**config.mk**
```make
export PLATFORM = asap7
export DESIGN_NAME = apb_timer
export DESIGN_NICKNAME = d
export VERILOG_FILES = /design/src/rtl/apb_timer_pkg.sv /design/src/rtl/timer_prescaler.sv /design/src/rtl/apb_timer.sv
export SDC_FILE = /design/constraint.sdc
export NUM_CORES = 1
export LEC_CHECK = 0
export CAP_MARGIN = 20
export CELL_PAD_IN_SITES_DETAIL_PLACEMENT = 0
export CELL_PAD_IN_SITES_GLOBAL_PLACEMENT = 1
export CORE_MARGIN = 1.5
export CORE_UTILIZATION = 47
export CORNER = BC
export DETAILED_ROUTE_END_ITERATION = 7
export DONT_BUFFER_PORTS = 1
export PLACE_DENSITY_LB_ADDON = 0.12
export SYNTH_ARGS = -nofsm -noshare
export SYNTH_HDL_FRONTEND = slang
export SYNTH_SLANG_ARGS = --single-unit
```
**constraint.sdc**
```tcl
# times in ps, capacitances in fF
create_clock -name clk -period 300 [get_ports clk]
set_clock_uncertainty 20 [all_clocks]
set_input_delay 0 -clock clk [delete_from_list [all_inputs] [get_ports clk]]
set_output_delay 0 -clock clk [all_outputs]
set_load 2 [all_outputs]
```
**src/rtl/apb_timer_pkg.sv**
```systemverilog
// Shared register map and bit positions for the APB timer peripheral.
package apb_timer_pkg;

    localparam logic [2:0] REG_CTRL     = 3'd0;
    localparam logic [2:0] REG_PRESCALE = 3'd1;
    localparam logic [2:0] REG_COUNT    = 3'd2;
    localparam logic [2:0] REG_COMPARE  = 3'd3;
    localparam logic [2:0] REG_STATUS   = 3'd4;

    localparam int unsigned CTRL_EN       = 0;
    localparam int unsigned CTRL_PERIODIC = 1;
    localparam int unsigned CTRL_IRQ_EN   = 2;
    localparam int unsigned CTRL_WIDTH    = 3;

    localparam int unsigned STATUS_MATCH = 0;

endpackage

```
**src/rtl/timer_prescaler.sv**
```systemverilog
// Clock divider: pulses tick once every divisor+1 enabled clocks.
module timer_prescaler (
    input  logic        clk,
    input  logic        reset_n,
    input  logic        enable,
    input  logic        clear,
    input  logic [15:0] divisor,
    output logic        tick
);

    logic [15:0] cnt_q, cnt_d;

    always_comb begin
        tick  = enable && (cnt_q == divisor);
        cnt_d = cnt_q;
        if (clear) begin
            cnt_d = '0;
        end else if (tick) begin
            cnt_d = '0;
        end else if (enable) begin
            cnt_d = cnt_q + 16'd1;
        end
    end

    always_ff @(posedge clk or negedge reset_n) begin
        if (!reset_n) begin
            cnt_q <= '0;
        end else begin
            cnt_q <= cnt_d;
        end
    end

endmodule

```
**src/rtl/apb_timer.sv**
```systemverilog
// APB-attached 32-bit timer: one-wait-state bus slave, prescaled counter,
// compare match with one-shot/periodic behaviour and a registered level irq.
module apb_timer #(
    parameter int unsigned AWIDTH = 5
) (
    input  logic              clk,
    input  logic              reset_n,
    input  logic [AWIDTH-1:0] PADDR,
    input  logic              PSEL,
    input  logic              PENABLE,
    input  logic              PWRITE,
    input  logic [31:0]       PWDATA,
    output logic              PREADY,
    output logic [31:0]       PRDATA,
    output logic              PSLVERROR,
    output logic              irq
);
    import apb_timer_pkg::*;

    logic [CTRL_WIDTH-1:0] ctrl_q, ctrl_d;
    logic [15:0]           prescale_q, prescale_d;
    logic [31:0]           count_q, count_d;
    logic [31:0]           compare_q, compare_d;
    logic                  match_q, match_d;
    logic                  pready_q, pready_d;
    logic [31:0]           prdata_q, prdata_d;
    logic                  pslverror_q, pslverror_d;
    logic                  irq_q, irq_d;

    logic       access, mapped, wr_en;
    logic       wr_ctrl, wr_prescale, wr_count, wr_compare, wr_status;
    logic [2:0] reg_idx;
    logic       tick, match_hit;
    logic [31:0] rdata;
    logic       unused_paddr;

    assign unused_paddr = ^PADDR;

    assign access      = PSEL && PENABLE && !pready_q;
    assign reg_idx     = PADDR[4:2];
    assign mapped      = (reg_idx <= REG_STATUS);
    assign wr_en       = access && PWRITE && mapped;
    assign wr_ctrl     = wr_en && (reg_idx == REG_CTRL);
    assign wr_prescale = wr_en && (reg_idx == REG_PRESCALE);
    assign wr_count    = wr_en && (reg_idx == REG_COUNT);
    assign wr_compare  = wr_en && (reg_idx == REG_COMPARE);
    assign wr_status   = wr_en && (reg_idx == REG_STATUS);
    assign match_hit   = tick && (count_q == compare_q);

    timer_prescaler u_prescaler (
        .clk     (clk),
        .reset_n (reset_n),
        .enable  (ctrl_q[CTRL_EN]),
        .clear   (wr_prescale || wr_count),
        .divisor (prescale_q),
        .tick    (tick)
    );

    always_comb begin
        rdata = '0;
        case (reg_idx)
            REG_CTRL:     rdata = {{(32-CTRL_WIDTH){1'b0}}, ctrl_q};
            REG_PRESCALE: rdata = {16'd0, prescale_q};
            REG_COUNT:    rdata = count_q;
            REG_COMPARE:  rdata = compare_q;
            REG_STATUS:   rdata = {31'd0, match_q};
            default:      rdata = '0;
        endcase
    end

    always_comb begin
        ctrl_d     = ctrl_q;
        prescale_d = prescale_q;
        count_d    = count_q;
        compare_d  = compare_q;
        match_d    = match_q;

        if (tick) begin
            if (match_hit) begin
                if (ctrl_q[CTRL_PERIODIC]) begin
                    count_d = '0;
                end else begin
                    ctrl_d[CTRL_EN] = 1'b0;
                end
            end else begin
                count_d = count_q + 32'd1;
            end
        end

        // Bus writes are applied last so they win over same-cycle tick effects;
        // a tick's MATCH set is applied after W1C so it wins over the clear.
        if (wr_status && PWDATA[STATUS_MATCH]) match_d = 1'b0;
        if (match_hit)   match_d    = 1'b1;
        if (wr_ctrl)     ctrl_d     = PWDATA[CTRL_WIDTH-1:0];
        if (wr_prescale) prescale_d = PWDATA[15:0];
        if (wr_count)    count_d    = PWDATA;
        if (wr_compare)  compare_d  = PWDATA;
    end

    always_comb begin
        pready_d    = access;
        prdata_d    = access ? rdata : prdata_q;
        pslverror_d = access ? !mapped : pslverror_q;
        irq_d       = match_q && ctrl_q[CTRL_IRQ_EN];
    end

    always_ff @(posedge clk or negedge reset_n) begin
        if (!reset_n) begin
            ctrl_q      <= '0;
            prescale_q  <= '0;
            count_q     <= '0;
            compare_q   <= '0;
            match_q     <= 1'b0;
            pready_q    <= 1'b0;
            prdata_q    <= '0;
            pslverror_q <= 1'b0;
            irq_q       <= 1'b0;
        end else begin
            ctrl_q      <= ctrl_d;
            prescale_q  <= prescale_d;
            count_q     <= count_d;
            compare_q   <= compare_d;
            match_q     <= match_d;
            pready_q    <= pready_d;
            prdata_q    <= prdata_d;
            pslverror_q <= pslverror_d;
            irq_q       <= irq_d;
        end
    end

    assign PREADY    = pready_q;
    assign PRDATA    = prdata_q;
    assign PSLVERROR = pslverror_q;
    assign irq       = irq_q;

endmodule

```
# After elaboration in Yosys (flattened, before gate mapping)
# Cells that the tools add are included.
# op_classes
n_mux	14
magnitude_cmp	1
addsub	2
n_reduce_logical	24
eq_ne	8
# op_table
operator	count
$pmux W32 S5	1
$mux W32	4
$mux W16	3
$add A32 B1 Y32 const B	1
$eq A32 B32 Y1	1
$add A16 B1 Y16 const B	1
$eq A16 B16 Y1	1
$logic_and A1 B1 Y1	13
$reduce_bool A2 Y1	4
$eq A3 B2 Y1 const B	2
$mux W1	6
$eq A3 B1 Y1 const B	1
$eq A3 B3 Y1 const B	1
$le A3 B3 Y1 const B	1
$logic_not A3 Y1	1
$ne A3 B3 Y1 const B	1
$reduce_and A3 Y1	1
$reduce_bool A3 Y1	1
$logic_not A1 Y1	2
$ne A2 B1 Y1 const B	1
$reduce_and A2 Y1	1
$logic_or A1 B1 Y1	1
# totals
input_bits	42
regBits	135
word_cells	60

# Logic depth before layout (Yosys ltp)
# Gate-level depths: netlist of the first run.
# logic_depth
ltp_word	8
mapped_depth	10
mapped_depth_nobuf	7

# Modules after synthesis
# Synthesis of the first run repeated with hierarchy kept, for this count alone.
# hier_totals
cells_unflattened	809
hier_area_um2	115.357
# modules_own_cells
module	cells_per_inst	instances	area_each_um2
apb_timer	690	1	97.569
timer_prescaler	119	1	17.788

# Worst setup path after synthesis of the first run
# Ideal clock, no wire load.
# synth_timing
path_kind	register -> register
startpoint	register count_q[1]
endpoint	register count_q[28]
setup_time_ps	5.8
n_path_buf	3
period_less_slack_ps	313.8
path_stages_with_launch	11
slack_ps	-13.8
arrival_time_ps	288.0
cell_sequence	DFFASRHQNx1 > OR5x2 > OR4x1 > BUFx6f > OR3x1 > BUFx6f > OR4x1 > BUFx6f > OR3x1 > AO21x1 > AO32x1
# synth_via
elab_chain_len	5
word_cells_on_any_way	8
cone_classes	add/sub (1); eq/ne (2); mux (3); reduce/logical (2)
# synth_rtl
element	line_no	rtl
from (decl)	apb_timer.sv:22	logic [31:0] count_q, count_d;
from (signal assigned)	apb_timer.sv:121	count_q <= count_d;
parallel branches: the longest is 5 deep, another holds $add A32 B1 Y32	-	
# Parallel ways; which one is timed is not known. The select of a mux whose other input is x is not followed.
# A chain may end at the register's enable or synchronous reset.

# Worst setup path in the final report of the first run
# layout_timing
startpoint	register pready_q, in the netlist PREADY
endpoint	register count_q[10]
# layout_via
elab_chain_len	7
word_cells_on_any_way	9
cone_classes	eq/ne (1); mux (1); reduce/logical (7)
# layout_rtl
element	line_no	rtl
from (decl)	apb_timer.sv:25	logic pready_q, pready_d;
from (signal assigned)	apb_timer.sv:124	pready_q <= pready_d;
$logic_not A1 Y1 (*)	apb_timer.sv:39	assign access = PSEL && PENABLE && !pready_q;
$logic_and A1 B1 Y1 (*)	apb_timer.sv:39	
$logic_and A1 B1 Y1 (*) (2 in series)	apb_timer.sv:42	assign wr_en = access && PWRITE && mapped;
$logic_and A1 B1 Y1 (*)	apb_timer.sv:45	assign wr_count = wr_en && (reg_idx == REG_COUNT);
$ne A3 B3 Y1 (no line) / $reduce_bool A2 Y1 (equally long branches)	-	
$reduce_and A2 Y1 (no line)	-	
# Every way passes the cells marked *; elsewhere a longest branch is shown, timed or not.

==> results_dict.tcl, run 1 <==
set metrics [dict create \
    path_class "register to register" \
    netlist_instances 769 \
    die_area_um2 340.6 \
    fmax_mhz 3396 \
    die_y_um 18.46 \
    num_vias 9264 \
    crit_required_ps 327 \
    hp-class "input pin to asynchronous set/reset pin" \
    power_density_nw_per_um2 15150 \
    vias_per_cell 6.878 \
    initial_core_util_pct 48.08 \
    fillers 1234 \
    synth_area_um2 112.3 \
    htreeDepth 4 \
    r2r_end "count_q[10]" \
    worst_slew_pin_slew_ps 306.5 \
    nNetsFinal 1265 \
    grt_pass1_vias 8033 \
    hold_viol_final 2 \
    first_pass_iters 4 \
    io_pins 77 \
    ctsRootBufferMaster "BUFx4" \
    drcViolationCount 0 \
    die_w_um 18.46 \
    ys.flop_type "DFFASRHQNx1" \
    r2r_slack_ps 6 \
    fin_hold_ws_ps -8.255 \
    post_dp_cell_area_um2 121.5 \
    syn_avg_cell_area_um2 0.1460 \
    initialDrtViolationCount 252 \
    grt_pass1_wl_um 4132 \
    row_count 56 \
    dp_hpwl_um 1765 \
    crit_fanout 19 \
    violations "negative hold slack" \
    clock_path_buffers 2 \
    clk_latency_ps 63 \
    dp_worst_setup_slack_ps 19.24 \
    reg2reg_from "PREADY" \
    grt_max_degree 136 \
    ys_ff_latch 135 \
    stdcell_area_um2 149.2 \
    utilization_pct 63.89 \
    finalSetupViolCount 0 \
    cts_tree "done" \
    gp_congestion 0.5663 \
    fin_crit_ps 294.5 \
    synth-seq-area-share_pct 45.58 \
    ir_worst_vdd_uv 4908 \
    clk_transition_reported_paths_ps 12 \
    antenna_left 0 \
    synth_cell_types 37 \
    p_leak_nw 78.62 \
    clock_sinks 135 \
    routedWlPerCell_um 2.058 \
    drv_cap 0 \
    outcome "complete, but fails checks" \
    drive_above_1_share_pct 43.00 \
    cp-end-kind "register" \
    yosys_warnings 1 \
    worst_slack_ps 5.527 \
    async_reset_ff_share_pct 100.0 \
    cts-buffers-inserted 17 \
    r2r_cells 11 \
    startpoint_type "register" \
    relSlewSlack_pct 4.220 \
    finalCritPeriodShare_pct 98.16 \
    drv_slew 0 \
    overflow 0 \
    syn2layout_area_growth_pct 32.87 \
    track_usage_pct 9.295 \
    port_buffers 0 \
    arrival_ps 322 \
    wl_um 2772 \
    n_antenna_cell 0 \
    core_um2 233.5 \
]
[stage by stage]
stage	setup TNS (ps)	power (mW)	std cells	hold slack, ps
6_report	0	2.259	1347	-8.255
5_1_grt	-0.2682	2.324	1347	1.097
4_1_cts	0	2.223	1246	-66.02
3_5_place_dp	0	1.452	1007	-28.89
3_3_place_gp	0	1.446	1007	-29.00
2_1_floorplan	-17.66	1.365	903	-36.90
[how the worst max path moves through the flow]
stage	from	end	slack [ps]	cells after the start
2_1_floorplan	count_q[3]	count_q[28]	-9	10
3_3_place_gp	count_q[12]	count_q[11]	20	8
3_5_place_dp	count_q[12]	count_q[13]	19	8
4_1_cts	PREADY	count_q[10]	2	11
5_1_grt	PREADY	count_q[10]	-0.3	11
6_report	PREADY	count_q[10]	6	11
[Yosys cell counts (14+ instances only)]
cell / count / area, um^2
NOR2x1: 75 / 6.561
OA222x2: 14 / 2.449
INVx1: 88 / 3.849
AO21x1: 100 / 8.748
DFFASRHQNx1: 135 / 51.18
AO32x1: 23 / 2.683
BUFx2: 48 / 3.499
AND2x2: 21 / 1.837
OR3x1: 21 / 1.837
OAI22x1: 15 / 2.187
AND3x1: 17 / 1.487
OA21x2: 23 / 2.347
OAI21x1: 16 / 1.866
AND4x1: 19 / 1.939
XNOR2x2: 50 / 8.019
NAND2x1: 25 / 2.187
[placed cells by master (no fill, tap or decap), drive strengths merged, types with 2 or more instances in the layout]
cell type and instances:
AND5 2, OR2 12, AO32 23, AOI21 4
INV 99, OA21 23, XOR2 5, AO21 100
OAI22 15, AND4 19, OA222 14, AO22 4
TIEHI 135, OA211 11, DFFASRHQN 135, OAI21 16
NAND2 25, AND2 21, AO221 7, NOR2 75
AND3 17, OR3 25, OR5 7, BUF 374
XNOR2 50, OR4 12
[state kept, by name, summed over array words and instances (netlist names)]
register,cells
irq,1
PRDATA,32
PREADY,1
match_q,1
count_q,32
PSLVERROR,1
compare_q,32
ctrl_q,3
prescale_q,16
u_prescaler.cnt_q,16
[final cells by class]
class | count | area [um^2] | share of cell area, %
Clock buffer | 20 | 3.893 | 2.609
Clock inverter | 11 | 0.9040 | 0.6059
Inverter | 88 | 3.849 | 2.580
Multi-Input combinational cell | 492 | 53.23 | 35.68
Sequential cell | 135 | 51.18 | 34.30
Tap cell | 112 | 3.266 | 2.189
Tie cell | 135 | 5.905 | 3.958
Timing Repair Buffer | 354 | 26.96 | 18.07
[repair_timing]
item,in CTS,in global routing
setup buffers,0,4
endpoints found under the setup margin,0,1
hold buffers,208,97
endpoints found under the hold margin,269,94
[power breakdown]
part / switching (mW) / total (mW) / internal [mW]
Clock: 0.297 / 0.677 / 0.380
Sequential: 0.143 / 0.869 / 0.726
Combinational: 0.288 / 0.713 / 0.425
Total: 0.728 / 2.26 / 1.53
[cell families after synthesis]
group | count (synthesis) | synth area share [%]
simple gates | 217 | 17.95
xor+xnor | 55 | 7.856
flops | 135 | 45.58
other cells | 1 | 0.03896
buf+inv | 141 | 7.090
compound gates | 220 | 21.49
[layer usage]
| layer | track usage, % | wire length, um |
|---|---|---|
| M2 | 22.91 | 1056 |
| M3 | 18.08 | 1347 |
| M4 | 2.217 | 284 |
| M5 | 2.365 | 84 |
| M6 | 0 | 0 |
| M7 | 0 | 0 |
[critical path, cell delays in order, from the launching register on]
cell	delay, ps
DFFASRHQNx1	52
NAND3x2	23
OR5x1	21
BUFx2	15
BUFx3	16
BUFx2	19
AND4x1	26
OR2x2	18
BUFx6f	18
AO32x1	22
AO21x1	12
BUFx2	12
(Power assumes the default switching activity.)
==> inputs of run 2 (changes only) <==
- PLACE_DENSITY_LB_ADDON: 0.12 -> 0.2
==> run 2 against run 1 <==
The flow now finishes without violations. Sequential share of layout area is 0.60 points lower. Utilization grew 1.1 points. Final area increased by 1.8%. First-iteration DRC count grew 19%. Die area unchanged. Combinational power increased by 9.4%. Setup slack got worse by 1.5 ps. Sequential power decreased by 1%. Register-to-register slack about the same. Routed wire length grew 2.2%. Largest cell class unchanged.
==> results_dict.tcl, run 2 (synthesized netlist as in run 1, its figures left out) <==
set metrics [dict create \
    io_pins 77 \
    final_common_cell "BUFx2" \
    grt_max_degree 136 \
    finalPower_mw 2.379 \
    r2r_slack_ps 4 \
    num_vias 9352 \
    arrival_ps 323 \
    routedWlPerCell_um 2.065 \
    nNetsFinal 1289 \
    overflow 0 \
    p_leak_nw 80.75 \
    cts-buffers-inserted 17 \
    htreeDepth 4 \
    antenna_left 0 \
    post_dp_cell_area_um2 122.0 \
    wl_um 2833 \
    utilization_pct 65.02 \
    hold_viol_final 0 \
    power_density_nw_per_um2 15670 \
    gp_congestion 0.5744 \
    hp-class "input pin to register" \
    fin_crit_ps 296.0 \
    startpoint_type "register" \
    syn2layout_area_growth_pct 35.22 \
    vias_per_cell 6.816 \
    path_class "register to register" \
    grt_pass1_wl_um 4170 \
    hold_path_end "count_q[16]" \
    clock_sinks 135 \
    rsz0062_at_grt "no" \
    drive_above_1_share_pct 44.13 \
    reg2reg_from "count_q[31]" \
    port_buffers 0 \
    tns_ps 0 \
    layout_common_cells "315 x BUFx2, 135 x DFFASRHQNx1, 135 x TIEHIx1" \
    relSlewSlack_pct 16.96 \
    clk_latency_ps 63 \
    crit_fanout 14 \
    stdcell_area_um2 151.8 \
    n_antenna_cell 0 \
    fillers 1155 \
    hold_path_depth 8 \
    die_area_um2 340.6 \
    finalSetupViolCount 0 \
    initialDrtViolationCount 300 \
    cp-end-kind "register" \
    drv_slew 0 \
    grt_pass1_vias 8202 \
    clock_path_buffers 2 \
    first_pass_iters 5 \
    hp-start "PWDATA[16]" \
    row_count 56 \
    initial_core_util_pct 48.08 \
    ir_worst_vdd_uv 6933 \
    crit_required_ps 327 \
    drv_cap 0 \
    track_usage_pct 9.378 \
    worst_slew_pin_slew_ps 265.7 \
    dp_hpwl_um 1805 \
    r2r_cells 9 \
    outcome "complete, no violations" \
    fmax_mhz 3379 \
    clk_transition_reported_paths_ps 12 \
    r2r_end "count_q[5]" \
    ctsRootBufferMaster "BUFx4" \
    cts_tree "done" \
    core_um2 233.5 \
    finalCritPeriodShare_pct 98.65 \
    drcViolationCount 0 \
    die_w_um 18.46 \
    die_y_um 18.46 \
]
run 2: cell types whose count changed in the layout (fill, tap and decap cells not counted), sizes merged:
cell,before,now
BUF,374,402
INV,99,96
run 2: critical path, stage by stage, from the launching register on:
cell         delay [ps]
DFFASRHQNx1          51
XNOR2x2              26
AND4x1               25
AND4x1               33
AND4x1               29
OR2x2                26
BUFx6f               21
AO31x2               20
AO21x1               13
BUFx2                13
run 2: metrics by stage:
step                instances  hold WS [ps]  setup WS (ps)
finish                   1372         2.965          4.046
global placement         1011        -28.44          21.69
detailed placement       1011        -28.08          17.65
global route             1372         1.713         0.1128
floorplan                 903        -36.90         -9.435
CTS                      1256        -66.05          2.603
run 2: power by group:
group / internal, mW / leakage (nW) / switching (mW) / total (mW)
Clock: 0.446 / 4.93 / 0.294 / 0.741
Combinational: 0.466 / 60.4 / 0.315 / 0.780
Sequential: 0.726 / 15.4 / 0.132 / 0.858
run 2: final cells by class:
cell class | count | area (um^2) | area share [%]
clock buffers | 24 | 4.666 | 3.073
flip-flops and latches | 135 | 51.18 | 33.71
repair buffers | 378 | 28.96 | 19.07
inverters | 88 | 3.849 | 2.535
multi-input cells | 492 | 53.29 | 35.10
well taps | 112 | 3.266 | 2.151
tie cells | 135 | 5.905 | 3.889
clock inverters | 8 | 0.7144 | 0.4706
run 2: worst max-delay path by stage:
stage | to | startpoint
finish | count_q[5] | count_q[31]
global route | count_q[5] | count_q[31]
CTS | count_q[5] | PREADY
detailed placement | count_q[29] | count_q[4]
global placement | count_q[29] | count_q[4]
floorplan | count_q[28] | count_q[3]
run 2: repair_timing:
item / in CTS / in global routing
setup buffers: 0 / 13
endpoints found under the hold margin: 269 / 114
hold buffers: 213 / 103
endpoints found under the setup margin: 0 / 2
run 2: metal layers:
layer	vias to the layer above	track usage [%]	wire [um]
M1	3486	-	-
M2	5124	22.91	1047
M3	654	18.48	1417
M4	84	2.308	294
M5	2	2.213	73
M6	2	0	0
M7	-	0	0
==> inputs of run 3 (changes only) <==
- REMOVE_ABC_BUFFERS: unset -> 1
==> run 3 against run 2 <==
Clock power increased by 5.0%. Total power decreased by 1.2%. Non-clock buffer count decreased by 38. Setup slack improved by 4.3 ps. Sequential power rose by 1%. Flip-flop and latch count is the same. Global-route usage is 0.28 points higher.
==> results_dict.tcl, run 3 (synthesized netlist as in run 1, its figures left out) <==
set metrics [dict create \
    outcome "complete, no violations" \
    die_w_um 18.46 \
    initial_core_util_pct 48.08 \
    vias_per_cell 6.972 \
    critPathSlowestCell "DFFASRHQNx1" \
    clock_path_buffers 2 \
    core_um2 233.5 \
    clk_transition_reported_paths_ps 13 \
    n_antenna_cell 0 \
    hp-start "PWDATA[26]" \
    grt_pass1_vias 8262 \
    fmax_mhz 3428 \
    worst_slew_pin_slew_ps 184.8 \
    finalSetupViolCount 0 \
    initialDrtViolationCount 305 \
    relSlewSlack_pct 42.24 \
    power.internal_mw 1.642 \
    cts-buffers-inserted 17 \
    clockPowerShare_pct 33.1 \
    pwr-share-comb_pct 30.0 \
    pwr-share-seq_pct 36.9 \
    cp-end-kind "register" \
    drv_cap 0 \
    ctsRootBufferMaster "BUFx4" \
    p_leak_nw 78.62 \
    htreeDepth 4 \
    row_count 56 \
    dp_hpwl_um 1827 \
    critical-path-max-stage-delay_ps 52 \
    switchingPower_mw 0.7096 \
    drv_slew 0 \
    path_buf_inv 2 \
    grt_max_degree 136 \
    path_cells "XNOR2x2 > AND4x1 > AND4x1 > NAND2x1 > AND5x2 > AO32x1 > BUFx2 > AO21x1 > BUFx2" \
    hold_viol_final 0 \
    grt_pass1_wl_um 4254 \
    routedWlPerCell_um 2.118 \
    wl_um 2826 \
    hp-class "input pin to register" \
    fin_crit_ps 291.7 \
    startpoint_type "register" \
    antenna_left 0 \
    clock_sinks 135 \
    gp_congestion 0.5643 \
    finalCritPeriodShare_pct 97.23 \
    syn2layout_area_growth_pct 32.89 \
    drive_above_1_share_pct 42.47 \
    num_vias 9300 \
    cts_tree "done" \
    track_usage_pct 9.655 \
    critPathTopFamily "simple AND/OR/NAND/NOR gates" \
    path_class "register to register" \
    port_buffers 0 \
    reg2reg_from "compare_q[17]" \
    nNetsFinal 1251 \
    clk_latency_ps 63 \
    arrival_ps 329 \
    drcViolationCount 0 \
    rsz0062_at_grt "no" \
    ir_worst_vdd_uv 5808 \
    layout_common_cells "291 x BUFx2, 135 x DFFASRHQNx1, 135 x TIEHIx1" \
    overflow 0 \
    sw_frac_of_total_pct 30.17 \
    io_pins 77 \
    crit_fanout 10 \
    startpoint "compare_q[17]" \
    tns_ps 0 \
    first_pass_iters 5 \
    final_common_cell "BUFx2" \
    die_area_um2 340.6 \
    power_density_nw_per_um2 15760 \
    die_y_um 18.46 \
    crit_required_ps 337 \
    finalPower_mw 2.352 \
]
==> run 3: worst paths after layout <==
check / end / slack [ps] / cells past startpoint
max: count_q[3] / 8 / 9
min: count_q[26] / 3 / 8
max reg2reg: count_q[3] / 8 / 9
min reg2reg: irq / 25 / 1
max in group asynchronous: ctrl_q[0] / 196 / 7
min in group asynchronous: PRDATA[7] / 3 / 7
==> run 3: per-stage QoR <==
stage,hold slack (ps),worst slack (ps),utilization [%],area (um^2),cells
CTS,-46.57,3.967,61.17,142.8,1251
global placement,-28.87,16.53,52.10,121.7,1009
finish,3.116,8.312,63.90,149.2,1334
floorplan,-36.90,-124.7,-,114.0,850
detailed placement,-28.60,13.68,52.10,121.7,1009
global route,1.641,2.113,63.90,149.2,1334
==> run 3: timing repair <==
action	4_1_cts	5_1_grt
hold endpoints to repair	269	66
hold buffers	210	82
setup endpoints to repair	0	3
setup buffers	0	1
==> run 3: worst reg2reg max path: cells and delay by family, from the launching register on <==
kind | cells | stage delay, ps
AO/OA/AOI/OAI | 2 | 44
XOR/XNOR | 1 | 26
buffers and inverters | 2 | 27
flip-flops | 1 | 52
AND/OR/NAND/NOR | 4 | 116
==> run 3: layout make-up <==
| cell class | instances | area [um^2] |
|---|---|---|
| clock buffers | 28 | 5.380 |
| clock inverters | 4 | 0.2916 |
| fillers | 1221 | 84.30 |
| inverters | 88 | 3.849 |
| multi-input cells | 492 | 53.46 |
| flip-flops and latches | 135 | 51.18 |
| well taps | 112 | 3.266 |
| tie cells | 135 | 5.905 |
| repair buffers | 340 | 25.88 |
==> run 3: layer usage <==
metal | GRT usage [%] | vias up | routed length, um
M1 | - | 3410 | -
M2 | 22.47 | 5163 | 1030
M3 | 19.58 | 636 | 1424
M4 | 2.558 | 91 | 287
M5 | 2.599 | 0 | 84
M6 | 0 | 0 | 0
M7 | 0 | - | 0
==> run 3: power by group through the flow <==
| stage | Sequential, mW | Clock (mW) | Combinational [mW] |
|---|---|---|---|
| 2_1_floorplan | 0.881 | 0 | 0.472 |
| 3_3_place_gp | 0.873 | 0 | 0.579 |
| 3_5_place_dp | 0.878 | 0 | 0.582 |
| 4_1_cts | 0.867 | 0.782 | 0.677 |
| 5_1_grt | 0.876 | 0.805 | 0.735 |
| 6_report | 0.868 | 0.778 | 0.706 |
